File: src/rtl/interrupt_sequencer.sv
// Reset/NMI/IRQ/BRK entry sequencer: qualifies and prioritises requests, then walks
// the seven T-states (stack pushes, flag update, vector fetch) that hand control to the vector.
module interrupt_sequencer #(
  parameter int SYNC_STAGES = 2,
  parameter int RES_MIN_LOW = 2
) (
  input  logic       fclk_i,
  input  logic       rst_i,
  input  logic       rdy_i,
  input  logic       resb_i,
  input  logic       nmib_i,
  input  logic       irqb_i,
  input  logic       i_flag_i,
  input  logic       instr_boundary_i,
  input  logic       brk_req_i,
  output logic       busy_o,
  output logic [2:0] seq_step_o,
  output logic [1:0] cause_o,
  output logic       rwb_o,
  output logic [1:0] stack_sel_o,
  output logic       sp_decrement_o,
  output logic       reset_stack_o,
  output logic       psr_b_value_o,
  output logic       set_i_flag_o,
  output logic       clear_d_flag_o,
  output logic       vpb_o,
  output logic       push_resb_o,
  output logic       push_nmib_o,
  output logic       push_irqb_o,
  output logic       push_vector_o,
  output logic       seq_done_o,
  output logic       nmi_pending_o,
  output logic       irq_pending_o
);

  localparam int CNT_W = $clog2(RES_MIN_LOW + 1);

  typedef enum logic [3:0] {
    ST_IDLE, ST_RES_HOLD, ST_T1, ST_T2, ST_T3, ST_T4, ST_T5, ST_T6, ST_T7
  } state_e;

  typedef enum logic [1:0] {
    CAUSE_NONE = 2'b00,
    CAUSE_RES  = 2'b01,
    CAUSE_NMI  = 2'b10,
    CAUSE_IRQ  = 2'b11
  } cause_e;

  state_e                 state_q, state_d;
  cause_e                 cause_q, cause_d;
  logic                   brk_q, brk_d;
  logic                   done_q, done_d;
  logic                   nmi_pend_q, nmi_pend_d;
  logic                   nmi_prev_q, nmi_prev_d;
  logic [SYNC_STAGES-1:0] resb_sync_q, nmib_sync_q, irqb_sync_q;
  logic [CNT_W-1:0]       res_cnt_q, res_cnt_d;

  logic res_low, res_qual, nmi_sync, irq_sync_low, nmi_edge, irq_req, is_res, stack_push;

  assign res_low      = ~resb_sync_q[SYNC_STAGES-1];
  assign nmi_sync     = nmib_sync_q[SYNC_STAGES-1];
  assign irq_sync_low = ~irqb_sync_q[SYNC_STAGES-1];
  assign nmi_edge     = nmi_prev_q & ~nmi_sync;
  assign irq_req      = irq_sync_low & ~i_flag_i;
  assign res_qual     = res_low && (res_cnt_q >= CNT_W'(RES_MIN_LOW - 1));

  // Reset qualification counts synchronised-low samples and is independent of rdy.
  always_comb begin
    res_cnt_d = '0;
    if (res_low) begin
      res_cnt_d = res_cnt_q;
      if (res_cnt_q != CNT_W'(RES_MIN_LOW)) res_cnt_d = res_cnt_q + CNT_W'(1);
    end
  end

  always_comb begin
    state_d    = state_q;
    cause_d    = cause_q;
    brk_d      = brk_q;
    done_d     = done_q;
    nmi_pend_d = nmi_pend_q;
    nmi_prev_d = nmi_prev_q;
    if (rdy_i) begin
      nmi_prev_d = nmi_sync;
      done_d     = 1'b0;
      if (nmi_edge) nmi_pend_d = 1'b1;
      unique case (state_q)
        ST_IDLE: begin
          if (instr_boundary_i) begin
            if (nmi_pend_q) begin
              state_d = ST_T1;
              cause_d = CAUSE_NMI;
              brk_d   = 1'b0;
              if (!nmi_edge) nmi_pend_d = 1'b0;
            end else if (irq_req) begin
              state_d = ST_T1;
              cause_d = CAUSE_IRQ;
              brk_d   = 1'b0;
            end else if (brk_req_i) begin
              state_d = ST_T1;
              cause_d = CAUSE_IRQ;
              brk_d   = 1'b1;
            end
          end
        end
        ST_RES_HOLD: begin
          if (!res_low) begin
            state_d = ST_T1;
            cause_d = CAUSE_RES;
            brk_d   = 1'b0;
          end
        end
        ST_T1: state_d = ST_T2;
        ST_T2: state_d = ST_T3;
        ST_T3: state_d = ST_T4;
        ST_T4: state_d = ST_T5;
        ST_T5: state_d = ST_T6;
        ST_T6: state_d = ST_T7;
        ST_T7: begin
          state_d = ST_IDLE;
          done_d  = 1'b1;
        end
        default: state_d = ST_IDLE;
      endcase
    end
    // A qualified reset overrides everything, including a stalled rdy.
    if (res_qual) begin
      state_d = ST_RES_HOLD;
      cause_d = CAUSE_RES;
      brk_d   = 1'b0;
      done_d  = 1'b0;
    end
  end

  always_ff @(posedge fclk_i) begin
    if (rst_i) begin
      state_q     <= ST_RES_HOLD;
      cause_q     <= CAUSE_RES;
      brk_q       <= 1'b0;
      done_q      <= 1'b0;
      nmi_pend_q  <= 1'b0;
      nmi_prev_q  <= 1'b1;
      resb_sync_q <= '1;
      nmib_sync_q <= '1;
      irqb_sync_q <= '1;
      res_cnt_q   <= '0;
    end else begin
      state_q     <= state_d;
      cause_q     <= cause_d;
      brk_q       <= brk_d;
      done_q      <= done_d;
      nmi_pend_q  <= nmi_pend_d;
      nmi_prev_q  <= nmi_prev_d;
      resb_sync_q <= {resb_sync_q[SYNC_STAGES-2:0], resb_i};
      nmib_sync_q <= {nmib_sync_q[SYNC_STAGES-2:0], nmib_i};
      irqb_sync_q <= {irqb_sync_q[SYNC_STAGES-2:0], irqb_i};
      res_cnt_q   <= res_cnt_d;
    end
  end

  assign is_res     = (cause_q == CAUSE_RES);
  assign stack_push = ~is_res;

  // Moore outputs: reset sequences only read, interrupt sequences push PCH/PCL/PSR in T3-T5.
  always_comb begin
    busy_o         = 1'b0;
    seq_step_o     = 3'd0;
    cause_o        = CAUSE_NONE;
    rwb_o          = 1'b1;
    stack_sel_o    = 2'b00;
    sp_decrement_o = 1'b0;
    reset_stack_o  = 1'b0;
    psr_b_value_o  = 1'b0;
    set_i_flag_o   = 1'b0;
    clear_d_flag_o = 1'b0;
    vpb_o          = 1'b0;
    push_resb_o    = 1'b0;
    push_nmib_o    = 1'b0;
    push_irqb_o    = 1'b0;
    push_vector_o  = 1'b0;
    if (state_q == ST_RES_HOLD) begin
      busy_o  = 1'b1;
      cause_o = CAUSE_RES;
    end else if (state_q != ST_IDLE) begin
      busy_o        = 1'b1;
      cause_o       = cause_q;
      psr_b_value_o = brk_q;
    end
    unique case (state_q)
      ST_T1: seq_step_o = 3'd1;
      ST_T2: begin
        seq_step_o    = 3'd2;
        reset_stack_o = is_res;
      end
      ST_T3: begin
        seq_step_o     = 3'd3;
        sp_decrement_o = 1'b1;
        rwb_o          = ~stack_push;
        stack_sel_o    = stack_push ? 2'b01 : 2'b00;
      end
      ST_T4: begin
        seq_step_o     = 3'd4;
        sp_decrement_o = 1'b1;
        rwb_o          = ~stack_push;
        stack_sel_o    = stack_push ? 2'b10 : 2'b00;
      end
      ST_T5: begin
        seq_step_o     = 3'd5;
        sp_decrement_o = stack_push;
        rwb_o          = ~stack_push;
        stack_sel_o    = stack_push ? 2'b11 : 2'b00;
        set_i_flag_o   = 1'b1;
        clear_d_flag_o = 1'b1;
      end
      ST_T6: begin
        seq_step_o  = 3'd6;
        vpb_o       = 1'b1;
        push_resb_o = (cause_q == CAUSE_RES);
        push_nmib_o = (cause_q == CAUSE_NMI);
        push_irqb_o = (cause_q == CAUSE_IRQ);
      end
      ST_T7: begin
        seq_step_o    = 3'd7;
        vpb_o         = 1'b1;
        push_vector_o = 1'b1;
      end
      default: ;
    endcase
  end

  assign seq_done_o    = done_q;
  assign nmi_pending_o = nmi_pend_q;
  assign irq_pending_o = irq_req;

endmodule

File: config.mk
export PLATFORM = asap7
export DESIGN_NAME = interrupt_sequencer
export DESIGN_NICKNAME = d
export VERILOG_FILES = /design/src/rtl/interrupt_sequencer.sv
export SDC_FILE = /design/constraint.sdc
export NUM_CORES = 1
export LEC_CHECK = 0
export ABC_AREA = 1
export BUFFER_PORTS_ARGS = -buffer_cell BUFx2_ASAP7_75t_R
export CELL_PAD_IN_SITES_DETAIL_PLACEMENT = 1
export CELL_PAD_IN_SITES_GLOBAL_PLACEMENT = 1
export CORE_UTILIZATION = 41
export CORNER = TC
export DETAILED_ROUTE_END_ITERATION = 10
export GPL_ROUTABILITY_DRIVEN = 1
export PLACE_DENSITY = 0.89
export SYNTH_ARGS = -nofsm -noshare
export SYNTH_HDL_FRONTEND = slang
export SYNTH_SLANG_ARGS = --single-unit
File: constraint.sdc
# times in ps, capacitances in fF
create_clock -name fclk_i -period 385 [get_ports fclk_i]
set_clock_uncertainty 20 [all_clocks]
set_input_delay 115.5 -clock fclk_i [delete_from_list [all_inputs] [get_ports fclk_i]]
set_output_delay 115.5 -clock fclk_i [all_outputs]
set_load 1 [all_outputs]
== After elaboration in Yosys (flattened, before gate mapping) ==
Cells that the tools add are included.

* Bits in registers: 18
* Input port bits: 9
* Output and inout bits: 22
* Word-level logic and storage cells: 88

* Add/sub/neg operators: 1
* Order comparisons: 1
* Equality and inequality tests: 15
* Multiplexer cells: 43
* Bitwise gates (word level): 7
* Reduce and logical (&&, ||, !) cells: 11

{| class="wikitable"
|+ Operators by type and width
! kind !! count
|-
| case mux 4 bit (8 select lines) || 1
|-
| 2-to-1 mux 1 bit || 23
|-
| case mux 3 bit (7 select lines) || 1
|-
| 2-to-1 mux 4 bit || 5
|-
| 2-to-1 mux 2 bit || 9
|-
| == test 4 x 3 -> 1 bit (second input constant) || 4
|-
| == test 4 x 2 -> 1 bit (second input constant) || 2
|-
| OR reduction 2 bit || 4
|-
| != test 2 bit (second input constant) || 3
|-
| case mux 2 bit (3 select lines) || 1
|-
| NOT 1 bit || 5
|-
| AND reduction 5 bit || 1
|-
| == test 2 bit (second input constant) || 2
|-
| == test 4 x 1 -> 1 bit (second input constant) || 1
|-
| == test 4 bit (second input constant) || 1
|-
| zero test 4 bit || 1
|-
| != test 4 bit (second input constant) || 1
|-
| case mux 1 bit (2 select lines) || 2
|-
| case mux 2 bit (2 select lines) || 1
|-
| AND reduction 4 bit || 1
|-
| nonzero test 4 bit || 1
|-
| OR reduction 3 bit || 1
|-
| adder 2 x 1 -> 2 bit (second input constant) || 1
|-
| bitwise AND 1 bit || 2
|-
| other kinds (4) || 4
|}

== Longest topological paths before layout ==
* Depth in word-level cells: 7
* Depth in mapped cells: 7
* Mapped depth without buffers: 7

== Least setup slack after synthesis ==
Ideal clock, no wire load.

* Kind: register to output
* Start: register state_q[2]
* End: output sp_decrement_o
* Arrival: 190.6 ps
* Data required time: 249.5 ps
* Slack: 58.9 ps
* Cell stages (with the launch flop): 6
* Path buffers: 0
* Cells stage by stage: DFFHQNx1 > INVx1 > NAND2x1 > INVx2 > AND3x1 > AO21x1

* Word-level cells in the longest chain between the ends: 3
* Elaborated cells on any way between the ends: 5
* Those cells by class: eq/ne: 3; mux: 1; reduce/logical: 1

{| class="wikitable"
|+ RTL lines
! element !! RTL line !! text
|-
| from (decl) || 49 || <nowiki>state_e state_q, state_d;</nowiki>
|-
| from (signal assigned) || 148 || <nowiki>state_q <= state_d;</nowiki>
|-
| == test 4 x 3 -> 1 bit || 189 || <nowiki>unique case (state_q)</nowiki>
|-
| OR reduction 2 bit (no line) || -- ||
|-
| case mux 1 bit (2 select lines) * || 189 ||
|-
| to (decl) || 21 || <nowiki>output logic sp_decrement_o,</nowiki>
|}

Every way passes the cells marked *; elsewhere a longest branch is shown, timed or not.

== Worst setup path after layout ==
Same ends and word-level chain as after synthesis.

==> out/metrics.csv <==
metric,value,unit
status,completed,
M3 wire length,176,µm
grt ovf,0,
die height,8.26,µm
P_int,93.6,µW
final-report setup violation count,0,
number of synthesized register bits,18,
final WL,339,µm
crit end category,output port,
Die Span X,8.26,µm
Total Power,149,µW
"Area growth, synth to finish",27.0,%
R2R Path Start,state_q[1],
WHS,22.6,ps
pre-CTS setup slack,33.1,ps
"Hold-fix buffers, CTS",0,
Starting Density,43.5,%
most frequent cells in the layout,"31 x BUFx2, 19 x INVx1, 17 x NAND2x1, 15 x DFFHQNx1, 10 x AO21x1",
Final Slew Violations,0,
setup slack after layout,1.70,ps
CP cell instances,INVx2 > NAND2x2 > INVx2 > AND3x1 > AO21x1 > BUFx3,
family with the most delay on the worst path,flip-flops,
"Arr. time, crit path",248,ps
synthesized-area fraction occupied by adder cells,0,%
sw power,55.1,µW
share of layout cells above drive strength 1,42.4,%
sw frac,37.1,%
max-cap viol count,0,
synthesis warning total,1,
clk root buf,BUFx2,
"Clk Latency, worst-skew pair",45,ps
IO Port Bufs,30,
Static Leakage,0.0179,µW
Fin. Hold Viols,0,
Comb power frac,39.6,%
vias per inst,5.37,
HP Start,nmib_sync_q[0],
Rel. slew slack,71.3,%
core area,36.9,µm²
# H-tree levels,1,
max layer used,M5,
Die Area,68.2,µm²
critical path class,reg -> out,
vias in the first global route,1205,
hold depth,1,
synth unique cells,22,
Power Density,7300,nW/µm²
hold path endpoint,nmib_sync_q[1],
average wire per cell in the routed design,1.57,µm
Crit path top cell by count,INVx2,
Worst path slowest cell,DFFHQNx1,
final cell count without fillers,216,
main combinational cell family by area after synthesis,simple AND/OR/NAND/NOR gates,
Routed Antenna Nets,0,
Worst Path Buf+Inv,3,
worst r2r dst,state_q[2],
"Seq/Total Area, Yosys",32.7,%
M4 WL,21,µm
"Min Clock Period, post-route",383,ps
placed cells,205,
power share of the sequential group,43.9,%
Routability Congestion,0.495,
Clock Sinks,18,
fin nets,183,
Compound-Gate Fraction of Synth Area,19.3,%
"commonest non-fill, non-tap cell in the layout",BUFx2,
GR Util All Layers,6.71,%
global-route wire length before repair,561,µm
clock network fraction of design power,16.4,%
io pins,31,
largest net degree at the start of global routing,10,
DR iter-0 viols,5,
worst slew pin tran,91.9,ps
post-layout util,55.3,%
CP Data Required Time,250,ps
ANT cells,0,
Clock Tree Buf Depth,2,
Synth Net Count,143,
CTS tree,built,
FF-to-FF setup slack,107,ps
detailed placement HPWL,273,µm
Synth Cell Area,16.1,µm²
crit path launch type,flop,
Rows,22,
worst vdd ir,1.78,mV
synthesized area per cell,0.120,µm²
CP Max Fanout,6,
Clock Pin Slew Worst Setup and Hold Paths,30,ps
reg2reg path depth,7,
M2 WL,124,µm
1st-pass router iterations,3,
simple-gate share of the synthesized area,39.3,%
area share of xor/xnor cells in the synthesized design,0,%
Max stage delay on crit path,77,ps
CTS Buf Count,3,
cell count after synthesis,134,
# DRC,0,
unrepaired setup endpoints after global routing,true,
number of vias in the routed layout,1159,
Hold Crit Class,reg -> reg,
Fmax,2.61,GHz
Tcrit/Tclk final,99.6,%
==> sequential cells by signal, summed over array words and instances (netlist names), 2 cells and up <==
| signal | flops |
|---|---|
| irqb_sync_q | 2 |
| res_cnt_q | 2 |
| nmib_sync_q | 2 |
| cause_q | 2 |
| state_q | 4 |
| resb_sync_q | 2 |
==> synth_stat cells <==
cell type | instances | area (µm²)
OA21x2 | 3 | 0.306
BUFx6f | 1 | 0.146
BUFx2 | 2 | 0.146
NAND2x1 | 18 | 1.57
AOI21x1 | 8 | 0.933
INVx1 | 22 | 0.962
AO21x1 | 10 | 0.875
DFFHQNx1 | 18 | 5.25
OA211x2 | 1 | 0.117
AND4x1 | 2 | 0.204
AND2x2 | 6 | 0.525
AND3x1 | 5 | 0.437
INVx3 | 1 | 0.0729
OAI21x1 | 6 | 0.700
INVx2 | 1 | 0.0583
NOR2x1 | 7 | 0.612
NAND3x1 | 7 | 1.12
NAND2x2 | 5 | 0.729
AOI211x1 | 1 | 0.175
OR3x1 | 2 | 0.175
OR2x2 | 4 | 0.350
NOR2x2 | 4 | 0.583
==> power by group through the flow <==
stage               registers, µW  clock network, µW  logic [µW]
finish                       65.4               24.4        58.9
global route                 65.6               26.5        62.2
CTS                          65.3               25.1        57.4
detailed placement           68.1                  0        52.6
global placement             67.9                  0        51.8
floorplan                    66.4                  0        43.4
==> per-layer routing <==
layer	global-route usage, %	up-vias
M7	0	-
M1	-	500
M6	0	0
M5	3.22	0
M2	11.7	603
M4	2.52	14
M3	15.1	42
==> logic make-up after synthesis <==
family,after synthesis
buffers and inverters,27
AO/OA/AOI/OAI,29
AND/OR/NAND/NOR,60
flip-flops,18
==> per-stage QoR <==
step           setup TNS (ps)  instance area [µm²]
3_3_place_gp                0                 19.2
4_1_cts                     0                 20.2
3_5_place_dp                0                 19.2
2_1_floorplan               0                 16.1
5_1_grt                 -35.3                 20.4
6_report                    0                 20.4
==> worst max-delay path by stage <==
stage / slack (ps) / end / depth (start not counted) / start
after CTS: 0.6 / sp_decrement_o / 6 / state_q[2]
after global routing: -9 / sp_decrement_o / 6 / state_q[2]
final: 2 / sp_decrement_o / 6 / state_q[2]
after floorplan: 59 / sp_decrement_o / 5 / state_q[2]
after global placement: 38 / sp_decrement_o / 6 / state_q[2]
after detailed placement: 33 / sp_decrement_o / 6 / state_q[2]
==> layout make-up <==
class	instances	area, µm²
Clock buffer	3	0.219
Fill cell	285	16.5
Inverter	24	1.14
Multi-Input combinational cell	89	9.48
Sequential cell	18	5.29
Tap cell	44	1.28
Timing Repair Buffer	38	2.97
==> worst reg2reg max path, stage by stage, from the launching register on <==
cell      delay, ps
DFFHQNx2         80
NAND2x2          23
BUFx3            25
NOR2x2           17
NAND2x2          34
NAND2x2          27
AND2x2           30
NOR2x2           10
==> repair_timing <==
| item | 4_1_cts | 5_1_grt |
|---|---|---|
| gates resized for setup | 6 | 3 |
| endpoints found under the setup margin | 10 | 7 |
| hold endpoints to repair | 0 | 0 |
| pin swaps | 3 | 3 |
| setup buffers | 6 | 2 |
(Power assumes the default switching activity.)
